--- config.mk ---
export PLATFORM = asap7
export DESIGN_NAME = ingress_flat
export DESIGN_NICKNAME = d
export VERILOG_FILES = /design/src/rtl/ingress_pkg.sv /design/src/rtl/ingress_if.sv /design/src/rtl/ingress_sipo_shift.sv /design/src/rtl/ingress.sv /design/src/flat_wrapper.sv
export SDC_FILE = /design/constraint.sdc
export NUM_CORES = 1
export LEC_CHECK = 0
export BUFFER_PORTS_ARGS = -buffer_cell BUFx2_ASAP7_75t_R
export CAP_MARGIN = 20
export CORE_ASPECT_RATIO = 1.4
export CORE_UTILIZATION = 65
export CORNER = TC
export CTS_CLUSTER_DIAMETER = 20
export DETAILED_ROUTE_END_ITERATION = 10
export GPL_ROUTABILITY_DRIVEN = 1
export PLACE_DENSITY = 0.87
export SYNTH_ARGS = -nofsm -noshare
export SYNTH_HDL_FRONTEND = slang
export SYNTH_SLANG_ARGS = --single-unit
--- constraint.sdc ---
# times in ps, capacitances in fF
create_clock -name clk -period 940 [get_ports clk]
set_clock_uncertainty 20 [all_clocks]
set_input_delay 94 -clock clk [delete_from_list [all_inputs] [get_ports clk]]
set_output_delay 94 -clock clk [all_outputs]
set_load 5 [all_outputs]
--- src/rtl/ingress_pkg.sv ---
// Shared router definitions: FSM state encoding and the default word width
// common to ingress, egress serializer and port FIFO.
package router_pkg;
  localparam int WIDTH = 32;

  typedef enum logic {
    IDLE = 1'b0,
    RECV = 1'b1
  } state_e;
endpackage

--- src/rtl/ingress_if.sv ---
// Serial-port / FIFO-write bundle of one router input port.
interface ingress_if #(parameter int WIDTH = router_pkg::WIDTH);
  logic             din;
  logic             frame_n;
  logic             valid_n;
  logic             full;
  logic [WIDTH-1:0] dataout;
  logic             push;
  logic             frame_done;
  logic             frame_err;
  logic             overflow;
  logic             busy;

  modport master (
    output din, frame_n, valid_n, full,
    input  dataout, push, frame_done, frame_err, overflow, busy
  );

  modport slave (
    input  din, frame_n, valid_n, full,
    output dataout, push, frame_done, frame_err, overflow, busy
  );
endinterface

--- src/rtl/ingress_sipo_shift.sv ---
// Serial-in/parallel-out register, LSB first. word shows the assembled word
// including the bit on the current edge, so it is valid alongside word_done.
module sipo_shift #(
  parameter int WIDTH = 32,
  parameter int CNTW  = $clog2(WIDTH)
) (
  input  logic             clk,
  input  logic             reset,
  input  logic             shift_en,
  input  logic             din,
  input  logic             clr,
  output logic [WIDTH-1:0] word,
  output logic             word_done,
  output logic             cnt_zero
);
  logic [WIDTH-1:0] shift_q;
  logic [CNTW-1:0]  count_q, count_d;
  logic             last;

  assign last = (count_q == CNTW'(WIDTH-1));

  always_comb begin
    count_d = count_q;
    if (clr)           count_d = '0;
    else if (shift_en) count_d = last ? '0 : count_q + 1'b1;
  end

  always_ff @(posedge clk or posedge reset) begin
    if (reset) begin
      shift_q <= '0;
      count_q <= '0;
    end else begin
      count_q <= count_d;
      if (shift_en && !clr) shift_q[count_q] <= din;
    end
  end

  // Stale upper bits are harmless: every position is rewritten before word_done.
  always_comb begin
    word          = shift_q;
    word[count_q] = din;
  end

  assign word_done = shift_en & last & ~clr;
  assign cnt_zero  = (count_q == '0);
endmodule

--- src/rtl/ingress.sv ---
// Receive side of a router port: deserializes framed serial words and pushes
// them into the input FIFO through a one-word holding register.
module ingress
  import router_pkg::*;
#(
  parameter int WIDTH = router_pkg::WIDTH,
  parameter int CNTW  = $clog2(WIDTH)
) (
  input logic     clk,
  input logic     reset,
  ingress_if.slave port
);
  state_e           state_q, state_d;
  logic             shift_en, frame_end, cnt_zero, word_done;
  logic [WIDTH-1:0] word;
  logic             done_d, err_d;

  logic [WIDTH-1:0] pend_q, pend_d, dataout_q, dataout_d;
  logic             pend_vld_q, pend_vld_d;
  logic             push_q, push_d;
  logic             done_q, err_q, ovf_q, ovf_d;
  logic             accept;

  // Bits are accepted on the frame-opening edge too, so IDLE needs no extra cycle.
  assign shift_en  = ~port.frame_n & ~port.valid_n;
  assign frame_end = (state_q == RECV) & port.frame_n;

  sipo_shift #(.WIDTH(WIDTH), .CNTW(CNTW)) u_sipo (
    .clk       (clk),
    .reset     (reset),
    .shift_en  (shift_en),
    .din       (port.din),
    .clr       (frame_end),
    .word      (word),
    .word_done (word_done),
    .cnt_zero  (cnt_zero)
  );

  always_ff @(posedge clk or posedge reset) begin
    if (reset) state_q <= IDLE;
    else       state_q <= state_d;
  end

  always_comb begin
    state_d = state_q;
    case (state_q)
      IDLE:    if (!port.frame_n) state_d = RECV;
      RECV:    if (port.frame_n)  state_d = IDLE;
      default: state_d = IDLE;
    endcase
  end

  always_comb begin
    done_d = frame_end &  cnt_zero;
    err_d  = frame_end & ~cnt_zero;
  end

  // The holding slot frees on the same edge it drains, so a word completing
  // alongside a push is still kept.
  always_comb begin
    push_d     = pend_vld_q & ~port.full;
    accept     = push_d | ~pend_vld_q;
    dataout_d  = push_d ? pend_q : dataout_q;
    pend_d     = pend_q;
    pend_vld_d = pend_vld_q & ~push_d;
    ovf_d      = ovf_q;
    if (word_done) begin
      if (accept) begin
        pend_d     = word;
        pend_vld_d = 1'b1;
      end else begin
        ovf_d      = 1'b1;
      end
    end
  end

  always_ff @(posedge clk or posedge reset) begin
    if (reset) begin
      pend_q     <= '0;
      pend_vld_q <= 1'b0;
      dataout_q  <= '0;
      push_q     <= 1'b0;
      done_q     <= 1'b0;
      err_q      <= 1'b0;
      ovf_q      <= 1'b0;
    end else begin
      pend_q     <= pend_d;
      pend_vld_q <= pend_vld_d;
      dataout_q  <= dataout_d;
      push_q     <= push_d;
      done_q     <= done_d;
      err_q      <= err_d;
      ovf_q      <= ovf_d;
    end
  end

  assign port.dataout    = dataout_q;
  assign port.push       = push_q;
  assign port.frame_done = done_q;
  assign port.frame_err  = err_q;
  assign port.overflow   = ovf_q;
  assign port.busy       = (state_q == RECV) | pend_vld_q;
endmodule

--- src/flat_wrapper.sv ---
// flat-port wrapper written by rule: the top's interface ports become plain ports
module ingress_flat import router_pkg::*;
#(
  parameter int WIDTH = router_pkg::WIDTH,
  parameter int CNTW  = $clog2(WIDTH)
)
  (clk, reset, port_din, port_frame_n, port_valid_n, port_full, port_dataout, port_push, port_frame_done, port_frame_err, port_overflow, port_busy);
  ingress_if #(.WIDTH(WIDTH)) port_i ();
  input logic clk;
  input logic reset;
  input wire logic [$bits(port_i.din)-1:0] port_din;
  input wire logic [$bits(port_i.frame_n)-1:0] port_frame_n;
  input wire logic [$bits(port_i.valid_n)-1:0] port_valid_n;
  input wire logic [$bits(port_i.full)-1:0] port_full;
  output wire logic [$bits(port_i.dataout)-1:0] port_dataout;
  output wire logic [$bits(port_i.push)-1:0] port_push;
  output wire logic [$bits(port_i.frame_done)-1:0] port_frame_done;
  output wire logic [$bits(port_i.frame_err)-1:0] port_frame_err;
  output wire logic [$bits(port_i.overflow)-1:0] port_overflow;
  output wire logic [$bits(port_i.busy)-1:0] port_busy;
  assign port_i.din = port_din;
  assign port_i.frame_n = port_frame_n;
  assign port_i.valid_n = port_valid_n;
  assign port_i.full = port_full;
  assign port_dataout = port_i.dataout;
  assign port_push = port_i.push;
  assign port_frame_done = port_i.frame_done;
  assign port_frame_err = port_i.frame_err;
  assign port_overflow = port_i.overflow;
  assign port_busy = port_i.busy;
  ingress #(.WIDTH(WIDTH), .CNTW(CNTW)) u_core (.clk(clk), .reset(reset), .port(port_i));
endmodule
==> results by group, run 1 <==
Outcome
  – Status: finished, final reports clean

Critical path
  – Startpoint Class: register
  – Critical Path RT: 967 ps
  – CP Capture Type: register
  – CP max FO: 28
  – Critical path arrival: between 500 and 600 ps
  – WS Path Type: register to register

Finish
  – Final instance area: just under 90 um2
  – Ratio of cells with drive above 1 in the final layout: about a quarter
  – Fin cells: between 700 and 800
  – Synth-to-layout area growth: 11.33%
  – Layout Nets: 658
  – Final Core Density: between 70% and 80%
  – Filler instances: between 600 and 700
  – Ant diodes: 0

Drt
  – Antenna Violating Nets Remaining: 0
  – DRC violations left: 0
  – Vias per Instance: between 7 and 8
  – Initial DRC Count: 218
  – Routed WL: 1478 um
  – DR pass1 iterations: 6
  – WL M2: roughly 470 um
  – Drt wl/cell: ~2 um
  – Via count: 5443
  – DR WL M3: 788 um
  – WL M4: around 180 um

Clocking
  – H-tree levels: 3
  – CTS Sinks: 106
  – Clock transition at path regs: about 29 ps
  – CTS root buffer: BUFx4
  – Clock Latency Late Sink: 67 ps
  – Total setup buffers inserted after CTS: 0
  – CTS buffer count: 9
  – CTS tree: built
  – Cts repair resizes: 0
  – Bufs on Longest Clock Path: 2
  – Hold Buf Count CTS: 0

Timing
  – Slew at the pin with the worst max-slew slack: roughly 250 ps
  – RSZ-0062 raised after global routing: no
  – Slew Limit Headroom: a little under a quarter
  – Max Clk Rate: roughly 2100 MHz
  – Worst Hold Slack: about 19 ps
  – Final Critical Period: 481.1 ps
  – Final Max Tran Viols: 0
  – Setup tns final: 0 ps
  – Setup violations, final: 0
  – Final hold vios: 0
  – Final worst-path cycle share: roughly half

Placed design
  – Port Buf Inserts: between 40 and 50
  – Detailed Place HPWL: roughly 1000 um
  – Routability Congestion: 0.5750
  – Placed insts: between 700 and 800
  – Cell Area, Placed: between 80 and 90 um2

Synthesis
  – Syn Inst Count: roughly 540
  – Yosys top cell by area: DFFASRHQNx1
  – Largest cells by area after synthesis: DFFASRHQNx1, NAND2x1, AOI21x1, OA21x2, OA211x2
  – Synth top area share: 50.21%
  – Sequential share of the synthesized area: between 50% and 60%
  – Ys Warns: 1
  – Number of synthesized register bits: 106
  – Post-Synthesis Cell Area: roughly 80 um2
  – Library cells used by synthesis: 27
  – Avg Cell Area, Syn: ~0.15 um2

Pwr
  – PwrDens: 3090 nW/um2
  – Peak supply drop: about 0.0012 V
  – Leak pwr: slightly above 0.06 uW

Global route
  – Vias in the first global route: around 5000
  – Global-route usage over all layers: 10.88%
  – Largest net degree at the start of global routing: roughly 70
  – Total congestion overflow: 0
  – First-pass GRT wire length: 2408 um

Floorplanning
  – Row count: between 40 and 50
  – Die Width: approximately 11 um
  – Starting Density: roughly two thirds
  – Full die area: ~170 um2
  – Placeable Area: roughly 120 um2
  – Die Y: roughly 15 um
  – # IOs: 43

Worst hold path
  – Worst hold path type: primary input to register

Run
  – Max Cap Viol: 0
-- kinds of logic (layout without fill, tap and decap cells) --
logic type                Yosys count  count (layout)  share of synthesized area, %
AOI/OAI and AO/OA                 139             139                         19.58
xor gates and xnor gates            1               1                        0.2004
other                               1             106                       0.05465
DFF                               106             106                         50.21
buffers and inverters              92             107                         6.996
and+or+nand+nor                   198             198                         22.96
-- Yosys cell counts, drive strengths merged --
master,count
INV,47
XNOR2,1
AND4,15
NOR2,10
TIEHI,1
OR4,22
OR3,9
OA211,25
OR2,15
AOI21,44
NAND3,1
AO21,15
OR5,14
OAI21,2
AND5,1
AND2,21
AOI211,1
AO211,1
NAND2,59
OA21,47
DFFASRHQN,106
AND3,31
BUF,45
OA31,4
-- layout by cell type (no fill, tap or decap), types with 21 or more instances in the layout --
| cell | count |
|---|---|
| DFFASRHQNx1 | 106 |
| TIEHIx1 | 106 |
| NAND2x1 | 59 |
| OA21x2 | 47 |
| INVx1 | 46 |
| AOI21x1 | 44 |
| BUFx2 | 43 |
| AND3x1 | 31 |
| OA211x2 | 25 |
| OR4x1 | 22 |
| AND2x2 | 21 |
-- layer usage --
layer	share of wire, %	vias up	GRT usage [%]
M1	-	1975	-
M6	0	0	0
M2	32	2965	25.22
M3	53	453	22.44
M4	12	50	2.599
M5	3.1	0	3.127
M7	0	-	0
-- power breakdown --
group | total [uW] | switching, uW | internal, uW
Sequential | 139 | 12.3 | 127
Combinational | 57.6 | 35.7 | 21.9
Clock | 78.4 | 42.1 | 36.3
Total | 275 | 90.1 | 185
-- through the flow --
step / worst slack [ps] / power (uW)
6_report: 458.9 / 275.3
5_1_grt: 452.3 / 283.0
4_1_cts: 471.1 / 275.2
3_5_place_dp: 477.1 / 199.9
3_3_place_gp: 483.7 / 198.8
2_1_floorplan: 543.7 / 191.1
-- cell type report --
type	count	area [um2]	area share, %
Multi-Input combinational cell	338	34.20	38.39
Clock buffer	14	1.779	1.996
Inverter	47	2.085	2.340
Sequential cell	106	40.18	45.10
Tap cell	96	2.799	3.142
Timing Repair Buffer	44	3.237	3.633
Tie cell	106	4.636	5.204
Clock inverter	2	0.1750	0.1964
-- path summary, 6_finish.rpt --
kind / cells after the start / end / from / slack (ps)
hold / removal: 2 / u_core.state_q$_DFF_PP0_ / port_frame_n / 19
setup reg to reg: 4 / u_core.pend_q[13]$_DFFE_PP0P_ / u_core.u_sipo.count_q[0]$_DFFE_PP0P_ / 459
max in group asynchronous: 3 / u_core.pend_q[30]$_DFFE_PP0P_ / reset / 717
min in group asynchronous: 2 / u_core.port.dataout[5]$_DFFE_PP0P_ / reset / 22
hold reg to reg: 1 / u_core.pend_q[3]$_DFFE_PP0P_ / u_core.pend_q[3]$_DFFE_PP0P_ / 39
setup / recovery: 4 / u_core.pend_q[13]$_DFFE_PP0P_ / u_core.u_sipo.count_q[0]$_DFFE_PP0P_ / 459
-- critical path, stage by stage (launching register included) --
cell and delay, ps:
DFFASRHQNx1 138, OR4x1 78, AOI211x1 99, OA211x2 103, AOI21x1 16
-- state kept, by name, indices dropped and copies added, names as in the netlist --
name                    flops
u_core.pend_vld_q           1
u_core.port.frame_done      1
u_core.port.dataout        32
u_core.pend_q              32
u_core.port.overflow        1
u_core.u_sipo.count_q       5
u_core.u_sipo.shift_q      31
u_core.port.frame_err       1
u_core.state_q              1
u_core.port.push            1
(Power assumes the default switching activity.)
==> run 2, diff against run 1 <==
- CORE_UTILIZATION: 65 -> 61
- PLACE_DENSITY: 0.87 -> 0.82
- clock period: 940 -> 490 ps (I/O delays scaled with it)
==> run 2 against run 1 <==
Against the previous run:
- sequential share of layout area fell by 0.72 points
- die area rose by 5.5%
- core utilization fell by 2.4 points
- critical path type unchanged
==> results by group, run 2 (synthesized netlist as in run 1, its figures left out) <==
Outcome
  – Status: finished, final reports clean

Placed design
  – Detailed Place HPWL: ~1000 um
  – Port Buf Inserts: 42
  – Routability Congestion: 0.5357
  – Pre-CTS setup slack: approximately 140 ps

Floorplanning
  – Full die area: approximately 180 um2
  – Starting Density: between 60% and 70%
  – Die Width: ~12 um
  – Placeable Area: between 100 and 150 um2
  – Row count: 49
  – # IOs: between 40 and 50
  – Die Y: roughly 16 um

Global route
  – Total congestion overflow: 0
  – Global-route usage over all layers: under 10%
  – Vias in the first global route: between 4000 and 5000
  – Largest net degree at the start of global routing: between 60 and 70
  – First-pass GRT wire length: approximately 2400 um

Pwr
  – PwrDens: slightly below 6000 nW/um2
  – Total power: roughly 520 uW
  – Leak pwr: 0.06427 uW
  – Peak supply drop: approximately 0.002 V

Clocking
  – Clock Latency Late Sink: approximately 69 ps
  – H-tree levels: 3
  – CTS buffer count: 9
  – Total setup buffers inserted after CTS: 0
  – CTS tree: built
  – Clock transition at path regs: approximately 34 ps
  – CTS Sinks: about 110
  – CTS root buffer: BUFx4
  – Bufs on Longest Clock Path: 2

Drt
  – WL M2: approximately 500 um
  – Drt wl/cell: approximately 1.9 um
  – DR pass1 iterations: 4
  – Via count: between 5000 and 6000
  – DR WL M3: roughly 790 um
  – Initial DRC Count: 184
  – Antenna Violating Nets Remaining: 0
  – Routed WL: between 1000 and 1500 um
  – Vias per Instance: just over 7
  – WL M4: ~130 um
  – DRC violations left: 0

Finish
  – Most frequent cells in the layout: DFFASRHQNx1, TIEHIx1, NAND2x1, OA21x2
  – Synth-to-layout area growth: 13.13%
  – Ant diodes: 0
  – Layout Nets: 673
  – Ratio of cells with drive above 1 in the final layout: between 20% and 30%
  – Filler instances: around 630

Timing
  – Slew at the pin with the worst max-slew slack: ~210 ps
  – Final WS setup: around 130 ps
  – Final Critical Period: about 360 ps
  – Final hold vios: 0
  – Final worst-path cycle share: between 70 and 80%
  – RSZ-0062 raised after global routing: no
  – Setup violations, final: 0
  – Max Clk Rate: approximately 2700 MHz
  – Slew Limit Headroom: 35.05%
  – Final Max Tran Viols: 0
  – Setup tns final: 0 ps

Critical path
  – RR Startpoint: u_core.u_sipo.count_q[0]$_DFFE_PP0P_
  – Critical Path RT: about 520 ps
  – Slowest CP cell: AND3x1
  – CP Cell Sequence: BUFx3 > INVx1 > AND3x1 > AND3x1 > OR2x2
  – Startpoint Class: register
  – Reg2reg path depth: 5
  – CP max FO: 23
  – Critical path arrival: about 400 ps
  – Worst r2r dst: u_core.u_sipo.shift_q[9]$_DFFE_PP0P_
  – CP max stage delay: just over 90 ps
  – WS Path Type: register to register
  – Most frequent CP cell: AND3x1
  – CP Capture Type: register
  – R2R setup slack: 125 ps

Worst hold path
  – Hold Path End: u_core.port.overflow$_DFFE_PP0P_
  – Hold path startpoint: port_full
  – Worst hold path type: primary input to register
  – Hold Path Cell Cnt: 3

Run
  – Max Cap Viol: 0
-- run 2: cell types whose count changed in the layout (fill, tap and decap cells not counted), sizes merged --
cell / change
CKINVDC: +1
INV: +3
BUF: +11
-- run 2: how the worst max path moves through the flow --
stage,start,end,slack (ps),cells after the start
after floorplan,reset,u_core.pend_q[0]$_DFFE_PP0P_,139,1
after global placement,u_core.u_sipo.count_q[0]$_DFFE_PP0P_,u_core.u_sipo.shift_q[9]$_DFFE_PP0P_,147,5
after detailed placement,u_core.u_sipo.count_q[0]$_DFFE_PP0P_,u_core.u_sipo.shift_q[9]$_DFFE_PP0P_,141,5
after CTS,u_core.u_sipo.count_q[0]$_DFFE_PP0P_,u_core.u_sipo.shift_q[9]$_DFFE_PP0P_,130,5
after global routing,u_core.u_sipo.count_q[0]$_DFFE_PP0P_,u_core.u_sipo.shift_q[9]$_DFFE_PP0P_,114,5
final,u_core.u_sipo.count_q[0]$_DFFE_PP0P_,u_core.u_sipo.shift_q[9]$_DFFE_PP0P_,125,5
-- run 2: layout make-up --
class,instances,area [um2],share of cell area (%)
sequential,106,40.18,44.38
timing repair buffer,59,4.607,5.089
tap,98,2.858,3.156
clock buffer,10,1.123,1.240
inverter,47,2.085,2.303
tie,106,4.636,5.121
multi-input combinational,338,34.20,37.78
clock inverter,6,0.8456,0.9340
-- run 2: metal layers --
layer	part of all wire (%)	global-route usage [%]	vias to the layer above
M3	54	21.16	372
M4	9.0	1.924	49
M2	34	23.10	2994
M5	2.7	2.487	0
M7	0	0	-
M6	0	0	0
M1	-	-	2005
-- run 2: critical path: cells and delay by family, from the launching register on --
family,cells,cell delay [ps]
buffers and inverters,2,107
AND/OR/NAND/NOR,3,150
flip-flops,1,66
-- run 2: power breakdown --
part	switching, uW	internal, uW	total [uW]	leakage [uW]
Clock	93.0	50.6	144	0.00226
Combinational	77.5	43.9	121	0.0416
Sequential	13.4	243	257	0.0204
Total	184	338	522	0.0643
-- run 2: metrics by stage --
stage,area (um2),std cells,utilization [%],hold slack [ps]
global route,90.54,770,71.20,1.094
finish,90.54,770,71.20,4.332
CTS,90.40,768,71.08,0.6163
floorplan,84.62,642,-,22.73
global placement,88.28,750,69.42,39.33
detailed placement,88.28,750,69.42,39.82
-- run 2: what timing repair did --
action / 4_1_cts / 5_1_grt
resized for setup: 0 / 0
hold buffers: 2 / 2
endpoints found under the hold margin: 3 / 2
==> run 3, diff against run 2 <==
- CORE_UTILIZATION: 61 -> 55
- PLACE_DENSITY: 0.82 -> 0.78
- clock period: 490 -> 300 ps (I/O delays scaled with it)
==> run 3 against run 2 <==
Against the previous run:
- register-to-register slack got worse by 120 ps
- final cell count is 4.5% higher
- die area increased by 9.2%
- via count rose by 2.0%
- non-clock buffer count is 29 higher
- clock power rose by 66%
- critical path depth increased by 1
- sequential power rose by 64%
- critical path type unchanged
- largest cell class unchanged
==> results by group, run 3 (synthesized netlist as in run 1, its figures left out) <==
Global route
  – Grt peak-use layer: M2
  – GR Util M4: between 1.5 and 2%
  – GRT M2 Usage: 21.32%
  – Global-route usage over all layers: about a tenth
  – Vias in the first global route: ~5000
  – M3 usage: roughly a fifth
  – First-pass GRT wire length: 2476 um
  – Largest net degree at the start of global routing: 38
  – Total congestion overflow: 0

Timing
  – Final Max Tran Viols: 0
  – Max Clk Rate: roughly 3400 MHz
  – Slew Limit Headroom: between 50% and 60%
  – Final hold vios: 0
  – Setup tns final: 0 ps
  – Final worst-path cycle share: just under 100%
  – RSZ-0062 raised after global routing: no
  – Setup violations, final: 0
  – Slew at the pin with the worst max-slew slack: 129.4 ps
  – Final Critical Period: 295.3 ps

Critical path
  – Worst setup startpoint: u_core.u_sipo.count_q[3]$_DFFE_PP0P_
  – CP max FO: 15
  – Most frequent CP cell: BUFx6f
  – Startpoint Class: register
  – Critical Path RT: between 300 and 400 ps
  – Slowest CP cell: DFFASRHQNx1
  – RR Startpoint: u_core.u_sipo.count_q[3]$_DFFE_PP0P_
  – Worst path top cell family by delay: buffers and inverters
  – CP Cell Sequence: BUFx6f > INVx1 > BUFx6f > OR5x1 > OA211x2 > AOI21x1
  – CP bufs+invs: 3
  – CP Capture Type: register
  – CP max stage delay: ~67 ps
  – Critical path arrival: 322 ps
  – WS Path Type: register to register

Worst hold path
  – Hold path startpoint: port_full
  – Worst hold path type: primary input to register

Drt
  – Routed WL: ~1500 um
  – Vias per Instance: roughly 6.9
  – Via count: 5527
  – DRC violations left: 0
  – DR pass1 iterations: 4
  – Antenna Violating Nets Remaining: 0
  – Drt wl/cell: 1.881 um
  – Initial DRC Count: roughly 130

Pwr
  – Part of the power in the clock network: a little over a quarter
  – Peak supply drop: between 0.004 and 0.005 V
  – Total power: just under 900 uW
  – P_sw: 292.2 uW
  – Switching Fraction: between 30% and 40%
  – Leak pwr: just over 0.07 uW
  – PwrDens: slightly above 9000 nW/um2
  – Reg power frac: about half
  – Int Power: just under 600 uW
  – Comb power frac: roughly a quarter

Floorplanning
  – Die Width: around 12 um
  – Full die area: just under 200 um2
  – Placeable Area: roughly 140 um2
  – Row count: 52
  – Starting Density: 56.15%
  – Die Y: roughly 16 um
  – # IOs: 43

Clocking
  – Total setup buffers inserted after CTS: 0
  – Clock transition at path regs: about 31 ps
  – CTS root buffer: BUFx4
  – Bufs on Longest Clock Path: 2
  – CTS Sinks: 106
  – CTS buffer count: 9
  – H-tree levels: 3
  – Clock Latency Late Sink: 68 ps
  – CTS tree: built

Placed design
  – Port Buf Inserts: 42
  – Routability Congestion: 0.5945
  – Detailed Place HPWL: around 1100 um

Finish
  – Most frequent cells in the layout: DFFASRHQNx1, TIEHIx1, NAND2x1, BUFx2, OA21x2
  – Ant diodes: 0
  – Synth-to-layout area growth: 17.16%
  – Filler instances: 718
  – Ratio of cells with drive above 1 in the final layout: 31.53%
  – Layout Nets: approximately 700

Outcome
  – Status: finished, final reports clean

Run
  – Max Cap Viol: 0
run 3: final cells by class:
cell class,count,area (um2),share of cell area (%)
Clock buffer,12,1.502,1.602
Clock inverter,4,0.3791,0.4043
Inverter,47,2.085,2.224
Multi-Input combinational cell,338,34.23,36.51
Sequential cell,106,40.18,42.85
Tap cell,104,3.033,3.234
Tie cell,106,4.636,4.945
Timing Repair Buffer,88,7.713,8.226
run 3: tightest hold or removal path: cells and delay by family:
family                 cells  cell delay, ps
and+or+nand+nor            1              21
AOI/OAI and AO/OA          1              20
buffers and inverters      2              37
run 3: path summary, 6_finish.rpt:
check	endpoint	cells past startpoint	slack [ps]
setup / recovery	u_core.pend_q[16]$_DFFE_PP0P_	6	5
hold / removal	u_core.port.overflow$_DFFE_PP0P_	4	3
setup reg to reg	u_core.pend_q[16]$_DFFE_PP0P_	6	5
hold reg to reg	u_core.pend_q[29]$_DFFE_PP0P_	1	38
max in group asynchronous	u_core.port.dataout[11]$_DFFE_PP0P_	6	164
min in group asynchronous	u_core.pend_q[27]$_DFFE_PP0P_	5	17
run 3: what timing repair did:
item,in CTS,in global routing
resized for setup,0,2
setup endpoints to repair,0,25
endpoints found under the hold margin,44,0
hold buffers,9,0
run 3: per-stage QoR:
stage | hold slack [ps] | std cells | area (um2) | setup slack (ps) | util [%]
final | 2.716 | 805 | 93.76 | 4.725 | 65.78
after CTS | 1.691 | 805 | 93.73 | 3.396 | 65.76
after floorplan | 3.733 | 642 | 84.64 | 10.21 | -
after global routing | 0.3148 | 805 | 93.76 | 0.1032 | 65.78
after global placement | 30.47 | 780 | 91.20 | 13.12 | 63.98
after detailed placement | 31.44 | 780 | 91.20 | 8.888 | 63.98
run 3: layer usage:
layer,vias to the layer above,routed length (um)
M1,2063,-
M2,3007,516
M3,395,798
M4,62,146
M5,0,53
M6,0,0
M7,-,0
run 3: power by group through the flow:
stage | combinational, uW | clock, uW | sequential (uW)
after global placement | 207 | 0 | 432
after detailed placement | 210 | 0 | 432
after floorplan | 168 | 0 | 429
after CTS | 212 | 241 | 420
final | 215 | 239 | 421
after global routing | 223 | 254 | 422
